### config.mk
export PLATFORM = asap7
export DESIGN_NAME = isqrt_seq
export DESIGN_NICKNAME = d
export VERILOG_FILES = /design/src/rtl/isqrt_seq.sv
export SDC_FILE = /design/constraint.sdc
export NUM_CORES = 1
export LEC_CHECK = 0
export BUFFER_PORTS_ARGS = -buffer_cell BUFx2_ASAP7_75t_R
export CELL_PAD_IN_SITES_DETAIL_PLACEMENT = 2
export CELL_PAD_IN_SITES_GLOBAL_PLACEMENT = 2
export CORE_MARGIN = 1.2
export CORE_UTILIZATION = 25
export CORNER = WC
export CTS_CLUSTER_SIZE = 20
export DETAILED_ROUTE_END_ITERATION = 16
export GPL_TIMING_DRIVEN = 0
export PLACE_DENSITY_LB_ADDON = 0.1
export SYNTH_ARGS = -nofsm -noshare
export SYNTH_HDL_FRONTEND = slang
export SYNTH_SLANG_ARGS = --single-unit
export TNS_END_PERCENT = 50
### constraint.sdc
# times in ps, capacitances in fF
create_clock -name clk -period 1150 [get_ports clk]
set_clock_uncertainty 20 [all_clocks]
set_input_delay 230 -clock clk [delete_from_list [all_inputs] [get_ports clk]]
set_output_delay 230 -clock clk [all_outputs]
set_load 1 [all_outputs]
### src/rtl/isqrt_seq.sv
// rtl/isqrt_seq.sv - sequential restoring integer square root, one root bit per clock
// Q = floor(sqrt(X)), R = X - Q*Q, with valid/ready handshakes on input and result.
module isqrt_seq #(
  parameter int LEN = 32,
  localparam int QLEN = LEN / 2
) (
  input  logic            clk,
  input  logic            rst,
  input  logic            in_valid,
  output logic            in_ready,
  input  logic [LEN-1:0]  X,
  output logic            out_valid,
  input  logic            out_ready,
  output logic [QLEN-1:0] Q,
  output logic [QLEN:0]   R
);

  localparam int RW = QLEN + 2;
  localparam int CW = (QLEN > 1) ? $clog2(QLEN) : 1;

  if (LEN < 2 || (LEN % 2) != 0) begin : g_bad_len
    $error("isqrt_seq: LEN must be even and >= 2");
  end

  typedef enum logic [1:0] {
    S_IDLE,
    S_RUN,
    S_DONE
  } state_t;

  state_t          state_q, state_d;
  logic [CW-1:0]   cnt_q, cnt_d;
  logic [LEN-1:0]  x_q, x_d;
  logic [QLEN-1:0] q_q, q_d;
  logic [RW-1:0]   rem_q, rem_d;
  logic [QLEN-1:0] q_out_q, q_out_d;
  logic [QLEN:0]   r_out_q, r_out_d;

  logic [RW-1:0]   rem_sh;
  logic [RW-1:0]   sub;
  logic [RW-1:0]   trial;
  logic            ge;

  // Bring down the next two radicand bits and test against 4*q + 1.
  assign rem_sh = (rem_q << 2) | RW'(x_q[LEN-1 -: 2]);
  assign sub    = {q_q, 2'b01};
  assign trial  = rem_sh - sub;
  assign ge     = (rem_sh >= sub);

  always_comb begin
    state_d   = state_q;
    cnt_d     = cnt_q;
    x_d       = x_q;
    q_d       = q_q;
    rem_d     = rem_q;
    q_out_d   = q_out_q;
    r_out_d   = r_out_q;
    in_ready  = 1'b0;
    out_valid = 1'b0;
    case (state_q)
      S_IDLE: begin
        in_ready = 1'b1;
        if (in_valid) begin
          x_d     = X;
          cnt_d   = CW'(QLEN - 1);
          q_d     = '0;
          rem_d   = '0;
          state_d = S_RUN;
        end
      end
      S_RUN: begin
        x_d   = x_q << 2;
        q_d   = (q_q << 1) | QLEN'(ge);
        rem_d = ge ? trial : rem_sh;
        if (cnt_q == '0) begin
          // Results are captured separately so they survive the next run.
          q_out_d = q_d;
          r_out_d = rem_d[QLEN:0];
          state_d = S_DONE;
        end else begin
          cnt_d = cnt_q - 1'b1;
        end
      end
      S_DONE: begin
        out_valid = 1'b1;
        if (out_ready) begin
          state_d = S_IDLE;
        end
      end
      default: state_d = S_IDLE;
    endcase
  end

  always_ff @(posedge clk) begin
    if (rst) begin
      state_q <= S_IDLE;
      cnt_q   <= '0;
      x_q     <= '0;
      q_q     <= '0;
      rem_q   <= '0;
      q_out_q <= '0;
      r_out_q <= '0;
    end else begin
      state_q <= state_d;
      cnt_q   <= cnt_d;
      x_q     <= x_d;
      q_q     <= q_d;
      rem_q   <= rem_d;
      q_out_q <= q_out_d;
      r_out_q <= r_out_d;
    end
  end

  assign Q = q_out_q;
  assign R = r_out_q;

endmodule

* Yosys cells after proc, flatten, opt, wreduce, memory -nomap -nowiden
Cells that the tools add are included. Widths: inputs -> output; s select.
Storage, ports and cells: output and inout port bits 35, logic and storage cells 41, register bits 103, memories kept 0, bits in latches 0, bits of input ports 36, memory bits (read-only) 0, bits in writable memories 0
Operators by class: divide/modulo/power cells 0, magnitude comparators 1, reduce and logical (&&, ||, !) cells 7, equality and inequality tests 6, multipliers 0, $add $sub $neg 2, bitwise logic cells 2, mux-type cells 16, shifts and indexed selects 0
Operators by type and width (number):
- $pmux 16 s2 | 2
- $pmux 32 s2 | 1
- $mux 16 | 2
- $mux 32 | 1
- $ge 18x18->1 | 1
- $or 18x2->18 | 1
- $mux 17 | 1
- $sub 17x17->17 | 1
- $or 16x1->16 | 1
- $mux 4 | 2
- $ne 2x2->1 const B | 4
- $pmux 4 s2 | 1
- $mux 2 | 3
- $pmux 2 s3 | 1
- $reduce_and 3->1 | 2
- $logic_not 4->1 | 1
- $reduce_and 2->1 | 2
- $sub 4x1->4 const B | 1
- $eq 2x1->1 const B | 1
- $eq 2x2->1 const B | 1
- $logic_not 2->1 | 1
- $mux 1 | 2
- $reduce_bool 2->1 | 1

* Longest topological paths before layout
Gate-level depths: netlist of run 1.
depth in word-level cells 4, gate-level depth with buffers 10, depth with buffers taken out 8

* Worst setup path before layout of run 1
OpenSTA, ideal clock, no wires.
kind reg2reg, from reg rem_q[0], to reg rem_q[10], data required time 1100.1 ps, setup time 29.9 ps, clock period less this slack 582.1 ps, stages on the path, launching flop included 9, arrival time 532.2 ps, path buffers 1, slack 567.9 ps, cells stage by stage DFFHQNx1 -> NAND3x1 -> AO221x2 -> AO22x2 -> OA22x2 -> AOI221x1 -> BUFx6f -> OR5x2 -> NAND3x1
On the way: cells in the longest elaborated chain, start to end 4, elaborated cells on any way between the ends 5, those cells by class add/sub: 1; order compare: 1; mux: 2; bitwise: 1
Ends and longest elaborated chain:
- start: declaration | line 35 | logic [RW-1:0] rem_q, rem_d;
- start signal: assignment | line 108 | rem_q <= rem_d;
- $or 18x2->18 (*) | line 45 | assign rem_sh = (rem_q << 2) | RW'(x_q[LEN-1 -: 2]);
- $sub 17x17->17 or $ge 18x18->1 (tied branches) | line 47, 48
- $mux 17 (*) | line 74 | rem_d = ge ? trial : rem_sh;
- $pmux 16 s2 (*) | line 60 | case (state_q)
Every way passes the cells marked *; elsewhere a longest branch is shown, timed or not. A chain may end at the register's enable or synchronous reset.

* Worst setup path in the final report of run 1
from reg rem_q[3], to reg rem_q[1]
On the way: cells in the longest elaborated chain, start to end 4
Ends and longest elaborated chain:
- $or 18x2->18 | line 45
- $ge 18x18->1 | line 48 | assign ge = (rem_sh >= sub);
- $mux 17 | line 74
- $pmux 16 s2 | line 60
Every way passes these cells.

==> results.md, run 1 <==
Status:
- The flow ran to the end, and the final reports show no timing, DRC or antenna violations.

Critical path:
- The maximum fanout along the worst path is 10.
- The maximum cell stage delay along the critical path is 112 ps.
- STA classifies the critical path endpoint as a register.
- The cell at the slowest stage of the critical path is DFFHQNx1.
- The signal on the critical path passes through XNOR2x2 > OA211x2 > AO22x2 > OA22x2 > AOI221x1 > BUFx6f > OR4x1 > AO32x1 > BUFx3.
- The data required time at the worst endpoint is 1215 ps.
- The startpoint class of the critical path is a register.
- The setup path with the least slack is of type register to register.
- Data arrives at the worst endpoint at 740 ps.

Flow run:
- The max-cap violation count is 0.

Die:
- Once the floorplan was initialized, standard cells occupied 25.67% of the core.
- The horizontal extent of the die is 21.71 um.
- In this run the count of I/O pins placed on the die edge is 71.
- The die outline area is 471.5 sq um.
- The die is 21.71 um tall.
- The number of standard-cell rows in the floorplan is 70.
- The core region area is 363.3 sq um.

Placement:
- Routability-driven placement finished with a final weighted congestion of 0.5423.
- The HPWL after detailed placement is 2230 um.
- The number of buffers inserted by port buffering is 69.

Global routing:
- The via count of the first global-routing pass is 7134.
- The total overflow left after global routing is 0.
- The total global routing track utilization is 7.270%.
- The largest net degree at the start of global routing is 16.
- The wire length of the first global-routing pass is 4226 um.

Routing:
- The first TritonRoute pass finished after 3 iterations.
- The routed wire length on M4 is 122 um.
- Dividing the detail-routed wire length by the instance count gives 3.006 um.
- In the routed layout, each cell is associated on average with a via count of 7.560.
- In the final routing, the length of wire on M2 measures 1235 um.
- The post-detailed-route DRC marker count is 0.
- The total M3 wirelength after detailed routing is 1449 um.
- Across all layers, the routed design uses 7235 vias.
- The count of nets left with antenna violations once routing finished came out at 0.
- The number of DRC violations after detailed-routing iteration 0 is 137.
- The aggregate routed wire length is 2877 um.

Logic synthesis:
- Ranked by total cell area, the synthesized netlist is headed by DFFHQNx1 (32%), OA211x2 (8.3%), NAND2x1 (6.8%), AOI211x1 (5.8%), BUFx2 (5.7%).
- Summed over all instances, the cell type with the most area after synthesis is DFFHQNx1.
- The synthesized design devotes to its leading area cell type 32.21% of total area.
- The net count after synthesis is 769.
- The post-synthesis cell count is 732.
- The sequential-to-total area share from yosys stat is 32.21%.
- The post-synthesis area per instance is 0.1274 sq um.
- The flip-flop and latch count after synthesis is 103.
- The cell with the most instances after synthesis is DFFHQNx1.
- The total number of yosys warnings is 1.
- In this run the cell area of the synthesized design comes to 93.25 sq um.
- The proportion of synthesized flip-flops having asynchronous set or reset is 0%.
- The number of distinct library cells after synthesis is 48.
- The commonest cells after synthesis are DFFHQNx1 (103), INVx1 (80), BUFx2 (73), NAND2x1 (73), OA211x2 (66).
- For this run, the leading register cell type out of synthesis is DFFHQNx1.

Timing:
- Setup violations remaining at the end of the flow were counted as 0.
- Timing would allow up to 1481 MHz.
- The setup TNS after final layout is 0 ps.
- Setup repair after global routing left no endpoint under its margin.
- The max-slew violation count was 0.
- The hold slack is 64.74 ps.
- The number of hold violations in the final report is 0.
- The worst pin sits at a relative slew slack of 34.43%.
- The worst path in the final design needs a cycle of 675.0 ps, including I/O delays and setup.
- Dividing the final minimum period by the clock period gives 58.70%.
- The slew at the pin with the worst max-slew slack is 209.8 ps.

Clocking:
- Buffers added to address setup during post-CTS repair amount to 0.
- The clock slew at the register clock pins of the worst setup and hold paths is 50 ps.
- The CTS tree is built.
- The largest buffer count on any clock path is 2.
- The number of buffers inserted by hold repair at cts is 0.
- In this run, post-CTS repair resized a total of 0 instances.
- The tree built by TritonCTS fans out to 103 sinks.
- In this run the clock root is driven by a BUFx4.
- TritonCTS created 9 clock buffers.
- At the later pin of the worst-skew pair, clock insertion delay measures 104 ps.
- The number of H-tree branching levels is 3.

Power and ir drop:
- The maximum vdd ir drop is 1.401 mV.
- Power comes to 546.5 uW.
- The power density over the cells is 5250 nW/um^2.
- The analysis attributes to cell leakage a power of 1274 nW.

Worst hold path:
- The worst min-delay path class is register to register.

Layout:
- The final-stage net count is 849.
- The post-route netlist has 43.45% of its cells at a drive strength greater than 1.
- The repair_antennas step left the layout with diodes totalling 0.
- The number of filler instances in the final layout is 1971.
- Compared with the post-synthesis result, the final layout area differs by 11.62%.
## cell families after synthesis
kind of cell | after synthesis | synth area share (%)
AO/OA/AOI/OAI | 211 | 29.08
XOR/XNOR | 26 | 4.472
adder cells (fa/ha/maj) | 6 | 0.9225
buffers and inverters | 167 | 11.30
flip-flops | 103 | 32.21
AND/OR/NAND/NOR | 219 | 22.01
## cells in the final DEF (no fill, tap or decap), types with 9 or more instances in the layout
| master | netlist | layout |
|---|---|---|
| AND2x2 | 48 | 48 |
| AND3x1 | 15 | 15 |
| AND4x1 | 9 | 9 |
| AO21x1 | 18 | 18 |
| AO221x1 | 13 | 13 |
| AO22x1 | 11 | 11 |
| AO32x1 | 28 | 28 |
| AOI211x1 | 31 | 31 |
| BUFx2 | 73 | 144 |
| BUFx4 | 3 | 12 |
| DFFHQNx1 | 103 | 103 |
| INVx1 | 80 | 80 |
| NAND2x1 | 73 | 73 |
| NOR2x1 | 12 | 12 |
| OA211x2 | 66 | 66 |
| OA21x2 | 19 | 19 |
| OR3x1 | 24 | 24 |
| OR4x1 | 11 | 11 |
| XNOR2x2 | 19 | 19 |
## layer usage
layer  vias up  GRT usage [%]  share of wire, %
M1        2753              -                 -
M2        4187          16.07                43
M3         234          15.33                50
M4          57          1.701               4.2
M5           2          1.976               2.3
M6           2              0                 0
M7           -              0             0.070
## sequential cells by signal, indices dropped and copies added (netlist names)
| register | flops |
|---|---|
| R | 17 |
| x_q | 32 |
| rem_q | 16 |
| Q | 16 |
| state_q | 2 |
| q_q | 16 |
| cnt_q | 4 |
## where the power goes
part / switching (mW) / internal [mW] / total [mW]
combinational: 0.193 / 0.179 / 0.373
clock: 0.0299 / 0.0194 / 0.0493
sequential: 0.0150 / 0.109 / 0.124
## worst paths after layout
kind | startpoint | endpoint | slack, ps | cells after the start
worst max-delay path | rem_q[3]$_SDFFE_PP0P_ | rem_q[1]$_SDFFE_PP0P_ | 475 | 9
worst max register to register | rem_q[3]$_SDFFE_PP0P_ | rem_q[1]$_SDFFE_PP0P_ | 475 | 9
worst min register to register | x_q[17]$_SDFFE_PP0P_ | x_q[17]$_SDFFE_PP0P_ | 65 | 1
worst min-delay path | x_q[17]$_SDFFE_PP0P_ | x_q[17]$_SDFFE_PP0P_ | 65 | 1
## layout make-up
type / count / area [sq um] / share of cell area, %
sequential: 103 / 30.03 / 28.86
buffer: 86 / 6.940 / 6.668
clock buffer: 15 / 1.618 / 1.555
tap: 140 / 4.082 / 3.922
inverter: 81 / 3.601 / 3.460
multi-input combinational: 462 / 52.68 / 50.61
clock inverter: 1 / 0.1021 / 0.09805
timing repair buffer: 69 / 5.030 / 4.833
## metrics by stage
step / area (sq um) / util, % / cells / setup WS, ps
2_1_floorplan: 93.25 / - / 732 / 567.9
3_3_place_gp: 102.4 / 28.17 / 941 / 491.2
3_5_place_dp: 102.4 / 28.17 / 941 / 481.3
4_1_cts: 104.1 / 28.65 / 957 / 477.7
5_1_grt: 104.1 / 28.65 / 957 / 453.4
6_report: 104.1 / 28.65 / 957 / 475.0
## critical path: cells and delay by family, from the launching register on
family          cells  cell delay [ps]
compound gates      5              319
xor+xnor            1               77
buf+inv             2               92
flops               1              112
simple gates        1               30
Power figures use the tool's default switching activity.
==> run 2: changes to the inputs <==
- ABC_AREA: not set -> 1
- clock period: 1150 -> 600 ps (I/O delays scaled with it)
==> results.md, run 2 <==
Status:
- The flow ran to the end, and the final reports show no timing, DRC or antenna violations.

Global routing:
- The largest net degree at the start of global routing came to 19 (+3).
- The overall overflow remaining after global route is 0 (unchanged).
- The via count of the first global-routing pass is 6725 (-5.7%).
- The total global routing track utilization is 6.502% (-0.77 points).
- The wire length of the first global-routing pass came to 3980 um (-5.8%).

Timing:
- The max-slew violation count is 0 (unchanged).
- The slew at the pin with the worst max-slew slack is 131.0 ps (-78.87 ps).
- The fmax was 1776 MHz (+20%).
- The setup TNS after final layout is 0 ps (unchanged).
- The relative slew slack came to 59.07% (+25 points).
- The number of hold violations in the final report is 0 (unchanged).
- Setup repair after global routing left no endpoint under its margin.
- The setup-violating endpoint count in the final report is 0 (unchanged).
- The share of the cycle needed by the critical path after routing came to 93.83% (+35 points).
- The final critical delay including setup and external delays is 563.0 ps (-112.0 ps).
- The hold slack came to 43.83 ps (-20.91 ps).
- The final worst slack came to 37.02 ps (-438.0 ps).

Clocking:
- The number of buffers created by CTS is 9 (unchanged).
- TritonCTS built the clock tree.
- The number of H-tree branching levels is 3 (unchanged).
- The largest buffer count on any clock path is 2 (unchanged).
- The library cell used as clock root buffer is BUFx4.
- The total clock sinks was 103 (unchanged).
- The clock latency on the worst-skew pair is 105 ps (about the same).
- The clock slew at the register clock pins of the worst setup and hold paths came to 53 ps (+4 ps).

Critical path:
- The worst register-to-register path begins at rem_q[8]$_SDFFE_PP0P_.
- The data required time at the worst endpoint is 661 ps (-554 ps).
- The endpoint arrival time on the critical path was 624 ps (-116 ps).
- The maximum fanout along the worst path was 10 (unchanged).
- The worst setup path is launched from a register.
- The critical path is of the register to register type.
- The critical path starts at rem_q[8]$_SDFFE_PP0P_.
- The kind of end point of the critical path is a register.

Layout:
- The final standard cell count with taps included and fillers excluded is 1094 (+14%).
- The final-stage net count is 980 (+15%).
- The top cell types in the final layout, fill and taps aside, are BUFx2 (157), NAND2x1 (112), INVx1 (107).
- The final antenna diode count was 0 (unchanged).
- The flip-flop count of the largest register, all copies and words added is 32 (unchanged).
- The commonest non-fill, non-tap cell in the layout is BUFx2.
- The area growth from synthesis to final layout is 12.92%.
- The number of filler instances in the final layout is 2219 (+13%).
- The register name with the most flops is x_q.
- The fraction of layout cells with a size suffix above 1 came to 35.55% (-7.9 points).

Flow run:
- The max-cap violation count was 0 (unchanged).

Logic synthesis:
- The flip-flop and latch count after synthesis is 103 (unchanged).
- The combined area of all synthesized cells is 100.9 sq um (+8.1%).
- The total number of yosys warnings is 1 (unchanged).
- The net count after synthesis was 886 (+15%).
- The sequential-to-total area share from yosys stat is 29.78% (-2.4 points).
- The number of distinct library cells after synthesis is 34 (-29%).
- The proportion of synthesized flip-flops having asynchronous set or reset is 0% (unchanged).
- The commonest cells after synthesis are NAND2x1 (112), INVx1 (107), DFFHQNx1 (103), NOR2x1 (93), BUFx2 (79).
- The proportion of netlist area held by the largest area contributor is 29.78% (-2.4 points).
- The post-synthesis area per instance is 0.1188 sq um (-6.8%).
- Summed over all instances, the cell type with the most area after synthesis is DFFHQNx1.
- The post-synthesis cell count is 849 (+16%).
- Among all cell types in the netlist, the one instantiated most often is NAND2x1.
- The leading register cell type out of synthesis is DFFHQNx1.
- By area the synthesized netlist is led by DFFHQNx1 (30%), NAND2x1 (9.7%), AOI21x1 (8.1%), NOR2x1 (8.1%), BUFx2 (5.7%).

Power and ir drop:
- The power density over the cells was 7942 nW/um^2 (+51%).
- The maximum vdd ir drop is 2.147 mV (+53%).
- The total power consumption of the routed design is 904.4 uW (+65%).
- The cell leakage power came to 1454 nW (+14%).

Routing:
- The post-route M2 wirelength came to 1327 um (+7.4%).
- The number of DRC violations after detailed-routing iteration 0 is 88 (-36%).
- The post-detailed-route DRC marker count is 0 (unchanged).
- The total via count in the routed design is 6958 (-3.8%).
- The aggregate routed wire length is 2670 um (-7.2%).
- The average wire per cell in the routed design is 2.441 um (-19%).
- The routed wire length on M4 is 80 um (-34%).
- The iteration count of the initial detailed-routing pass is 3 (unchanged).
- The remaining number of nets flagged by the antenna check after routing is 0 (unchanged).
- The total M3 wirelength after detailed routing is 1199 um (-17%).
- The via density per instance is 6.360 (-16%).

Die:
- The height of the die is 22.48 um (+3.6%).
- The die outline area came to 505.5 sq um (+7.2%).
- The number of standard-cell rows in the floorplan is 73 (+4.3%).
- The initial cell density of the core is 25.54% (-0.13 points).
- The core region area is 394.9 sq um (+8.7%).
- The top-level port count is 71 (unchanged).
- The horizontal extent of the die is 22.48 um (+3.6%).

Placement:
- The cell count after placement is 1064 (+13%).
- The global placer's final weighted congestion is 0.5401 (-0.41%).
- The HPWL after detailed placement is 2128 um (-4.6%).
- The pre-CTS setup slack is 13.43 ps (-467.9 ps).
- The number of buffers inserted by port buffering is 69 (unchanged).

Worst hold path:
- The worst hold path belongs to the class input port to register.
- The worst hold path begins at rst.
[run 2: what timing repair did]
item | 4_1_cts | 5_1_grt
setup endpoints to repair | 0 | 16
gates resized for setup | 0 | 4
endpoints found under the hold margin | 0 | 0
hold buffers | 0 | 0
setup buffers | 0 | 14
[run 2: cell type report]
type	instances	area, sq um	area share, %
clock inverter	4	1.035	0.9090
timing repair buffer	83	6.153	5.403
inverter	110	4.899	4.302
multi-input combinational	545	57.85	50.80
clock buffer	12	1.531	1.344
tap	146	4.257	3.738
sequential	103	30.06	26.40
buffer	91	8.092	7.105
[run 2: stage by stage]
step / util, % / instance area [sq um]
3_3_place_gp: 27.89 / 110.1
3_5_place_dp: 27.89 / 110.1
2_1_floorplan: - / 100.9
6_report: 28.84 / 113.9
4_1_cts: 28.54 / 112.7
5_1_grt: 28.84 / 113.9
[run 2: cells by family (layout without fill, tap and decap cells)]
family	Yosys count	count (layout)	share of synthesized area (%)
xor+xnor	34	34	5.407
buf+inv	201	300	12.85
flops	103	103	29.78
simple gates	269	269	25.39
fa+ha+maj	2	2	0.3325
compound gates	240	240	26.24
[run 2: worst max-delay path: stages, from the launching register on]
cell      delay [ps]
DFFHQNx1         120
XOR2x2            70
NOR2x1            42
NAND2x2           32
NOR2x2            32
INVx1             21
OAI21x1           28
NOR2x2            41
BUFx12f           45
OAI21x1           38
NAND2x1           23
AOI21x1           20
[run 2: worst paths after layout]
| kind | endpoint | slack (ps) | cells after the start |
|---|---|---|---|
| worst min-delay path | R[2]$_SDFFE_PP0P_ | 44 | 3 |
| worst max-delay path | rem_q[11]$_SDFFE_PP0P_ | 37 | 11 |
| worst max register to register | rem_q[11]$_SDFFE_PP0P_ | 37 | 11 |
| worst min register to register | R[2]$_SDFFE_PP0P_ | 78 | 2 |
[run 2: power breakdown]
group / switching (mW) / total, mW / internal [mW]
clock network: 0.0632 / 0.106 / 0.0422
logic: 0.350 / 0.589 / 0.238
registers: 0.0167 / 0.210 / 0.193
total: 0.430 / 0.904 / 0.473
[run 2: per-layer routing]
metal	global-route usage, %	share of wire [%]	up-vias
M7	0	0	-
M3	12.16	45	160
M1	-	-	2868
M2	16.47	50	3876
M6	0	0	0
M4	1.345	3.0	54
M5	1.686	2.3	0
==> run 3: changes to the inputs <==
- CTS_BUF_LIST: not set -> BUFx4_ASAP7_75t_R
==> results.md, run 3 (synthesis results as in run 2) <==
Routing:
- The total via count in the routed design came to 6936 (-0.32%).
- The via density per instance is 6.334 (-0.41%).
- The routed wire length on M4 is 82 um (+2.5%).
- The aggregate routed wire length is 2668 um (about the same).
- The post-route M2 wirelength is 1326 um (about the same).
- The number of DRC violations after detailed-routing iteration 0 is 99 (+13%).
- The average wire per cell in the routed design is 2.437 um (-0.17%).
- The post-detailed-route DRC marker count is 0 (unchanged).
- The iteration count of the initial detailed-routing pass is 4 (+1).
- The remaining number of nets flagged by the antenna check after routing is 0 (unchanged).
- The total M3 wirelength after detailed routing was 1196 um (-0.25%).

Timing:
- The final critical delay including setup and external delays is 562.0 ps (-0.9986 ps).
- The setup-violating endpoint count in the final report is 0 (unchanged).
- The max-slew violation count is 0 (unchanged).
- The slew at the pin with the worst max-slew slack came to 130.9 ps (-0.03047 ps).
- Setup repair after global routing left no endpoint under its margin.
- The setup TNS after final layout was 0 ps (unchanged).
- The share of the cycle needed by the critical path after routing was 93.66% (-0.17 points).
- The relative slew slack is 59.08% (about the same).
- The number of hold violations in the final report is 0 (unchanged).
- The fmax is 1779 MHz (+0.18%).

Clocking:
- The total clock sinks came to 103 (unchanged).
- TritonCTS built the clock tree.
- The number of buffers inserted by hold repair at cts was 0 (unchanged).
- The largest buffer count on any clock path was 2 (unchanged).
- The clock slew at the register clock pins of the worst setup and hold paths is 53 ps (about the same).
- The number of H-tree branching levels is 3 (unchanged).
- The library cell used as clock root buffer is BUFx4.
- The clock latency on the worst-skew pair was 105 ps (about the same).
- The number of buffers created by CTS came to 9 (unchanged).

Layout:
- The area used by multi-input combinational logic is 57.85 sq um (unchanged).
- The flip-flop count of the largest register, all copies and words added is 32 (unchanged).
- The area growth from synthesis to final layout is 12.56%.
- The top cell types in the final layout, fill and taps aside, are BUFx2 (158), NAND2x1 (112), INVx1 (107).
- The sequential standard cell area is 30.06 sq um (unchanged).
- The number of filler instances in the final layout is 2223 (+0.18%).
- The register name with the most flops is x_q.
- The post-route core utilization is 28.75% (-0.092 points).
- The commonest non-fill, non-tap cell in the layout is BUFx2.
- The final-stage net count is 981 (+0.10%).
- The final antenna diode count is 0 (unchanged).
- The fraction of layout cells with a size suffix above 1 is 35.62% (+0.068 points).

Global routing:
- The M3 usage was 12.14% (-0.023 points).
- The most utilized layer in the global route result is M2.
- The M4 track demand over resource in global routing is 1.345% (unchanged).
- The M2 routing resource usage after global routing was 16.50% (+0.028 points).
- The total global routing track utilization came to 6.506% (about the same).
- The largest net degree at the start of global routing is 19 (unchanged).
- The via count of the first global-routing pass was 6723 (-0.030%).
- The wire length of the first global-routing pass is 3981 um (about the same).
- The overall overflow remaining after global route is 0 (unchanged).

Die:
- The core region area is 394.9 sq um (unchanged).
- The die outline area is 505.5 sq um (unchanged).
- The height of the die was 22.48 um (unchanged).
- The top-level port count was 71 (unchanged).
- The number of standard-cell rows in the floorplan is 73 (unchanged).
- The horizontal extent of the die is 22.48 um (unchanged).
- The initial cell density of the core is 25.54% (unchanged).

Critical path:
- The worst setup path is launched from a register.
- The maximum cell stage delay along the critical path is 120 ps (about the same).
- The endpoint arrival time on the critical path came to 623 ps (about the same).
- The signal on the critical path passes through XOR2x2 > NOR2x1 > NAND2x2 > NOR2x2 > INVx1 > OAI21x1 > NOR2x2 > BUFx12f > OAI21x1 > NAND2x1 > AOI21x1.
- The maximum fanout along the worst path was 10 (unchanged).
- The cell at the slowest stage of the critical path is DFFHQNx1.
- The data required time at the worst endpoint is 661 ps (about the same).
- The worst setup path is of the register to register kind.
- The kind of end point of the critical path is a register.

Power and ir drop:
- The fraction of power consumed by the clock network is 10.1% (-1.6 points).
- The share of total power consumed by net switching is 48.32% (+0.76 points).
- The part of the total power dissipated in sequential elements is 23.6% (+0.4 points).
- The internal power component was 458.2 uW (-3.1%).
- The power density over the cells came to 7833 nW/um^2 (-1.4%).
- The maximum vdd ir drop was 2.145 mV (about the same).
- The portion of total power attributed to combinational logic is 66.3% (+1.1 points).
- The cell leakage power came to 1445 nW (-0.63%).
- The reported net switching power was 429.7 uW (-0.10%).

Flow run:
- The max-cap violation count is 0 (unchanged).

Status:
- The run finished with clean final reports.

Placement:
- The global placer's final weighted congestion was 0.5401 (unchanged).
- The number of buffers inserted by port buffering came to 69 (unchanged).
- The HPWL after detailed placement is 2128 um (unchanged).

Worst hold path:
- The worst min-delay path class is input port to register.
==> run 3: cell count changes in the layout (fill, tap and decap cells not counted), sizes merged <==
cell	change
BUF	-2
INV	+3
==> run 3: final cells by class <==
class / count / area share (%)
buffer: 91 / 7.128
clock buffer: 9 / 0.8091
clock inverter: 7 / 1.066
inverter: 110 / 4.315
multi-input combinational: 545 / 50.96
sequential: 103 / 26.48
tap: 146 / 3.750
timing repair buffer: 84 / 5.484
==> run 3: worst max-delay path, delay by kind of cell, from the launching register on <==
kind | cells | cell delay [ps]
buf+inv | 2 | 66
simple gates | 5 | 170
xor+xnor | 1 | 70
compound gates | 3 | 86
flops | 1 | 120
==> run 3: worst paths after layout <==
kind	slack, ps	from	endpoint	cells after the start
worst max register to register	38	rem_q[8]$_SDFFE_PP0P_	rem_q[11]$_SDFFE_PP0P_	11
worst min register to register	78	R[8]$_SDFFE_PP0P_	R[8]$_SDFFE_PP0P_	2
worst min-delay path	44	rst	R[2]$_SDFFE_PP0P_	3
worst max-delay path	38	rem_q[8]$_SDFFE_PP0P_	rem_q[11]$_SDFFE_PP0P_	11
==> run 3: what timing repair did <==
action | 4_1_cts | 5_1_grt
hold endpoints to repair | 0 | 0
setup buffers | 0 | 15
endpoints found under the setup margin | 0 | 16
resized for setup | 0 | 4
==> run 3: power by group through the flow <==
stage | clock network, mW | logic (mW) | registers, mW
3_3_place_gp | 0 | 0.584 | 0.219
3_5_place_dp | 0 | 0.585 | 0.219
6_report | 0.0902 | 0.589 | 0.210
4_1_cts | 0.0950 | 0.587 | 0.212
2_1_floorplan | 0 | 0.497 | 0.216
5_1_grt | 0.0997 | 0.628 | 0.211
==> run 3: stage by stage <==
step | std cells | hold slack [ps] | setup slack [ps] | power, mW | area, sq um
after detailed placement | 1064 | 77.95 | 13.43 | 0.8043 | 110.1
after CTS | 1080 | 38.08 | 0.6353 | 0.8938 | 112.3
final | 1095 | 43.98 | 38.01 | 0.8892 | 113.5
after global routing | 1095 | 35.69 | 8.358 | 0.9392 | 113.5
after floorplan | 849 | 74.99 | 90.55 | 0.7133 | 100.9
after global placement | 1064 | 77.62 | 12.35 | 0.8032 | 110.1
==> run 3: routing by layer <==
metal	up-vias	part of all wire (%)
M7	-	0
M5	0	2.4
M2	3853	50
M3	159	45
M1	2870	-
M6	0	0
M4	54	3.1
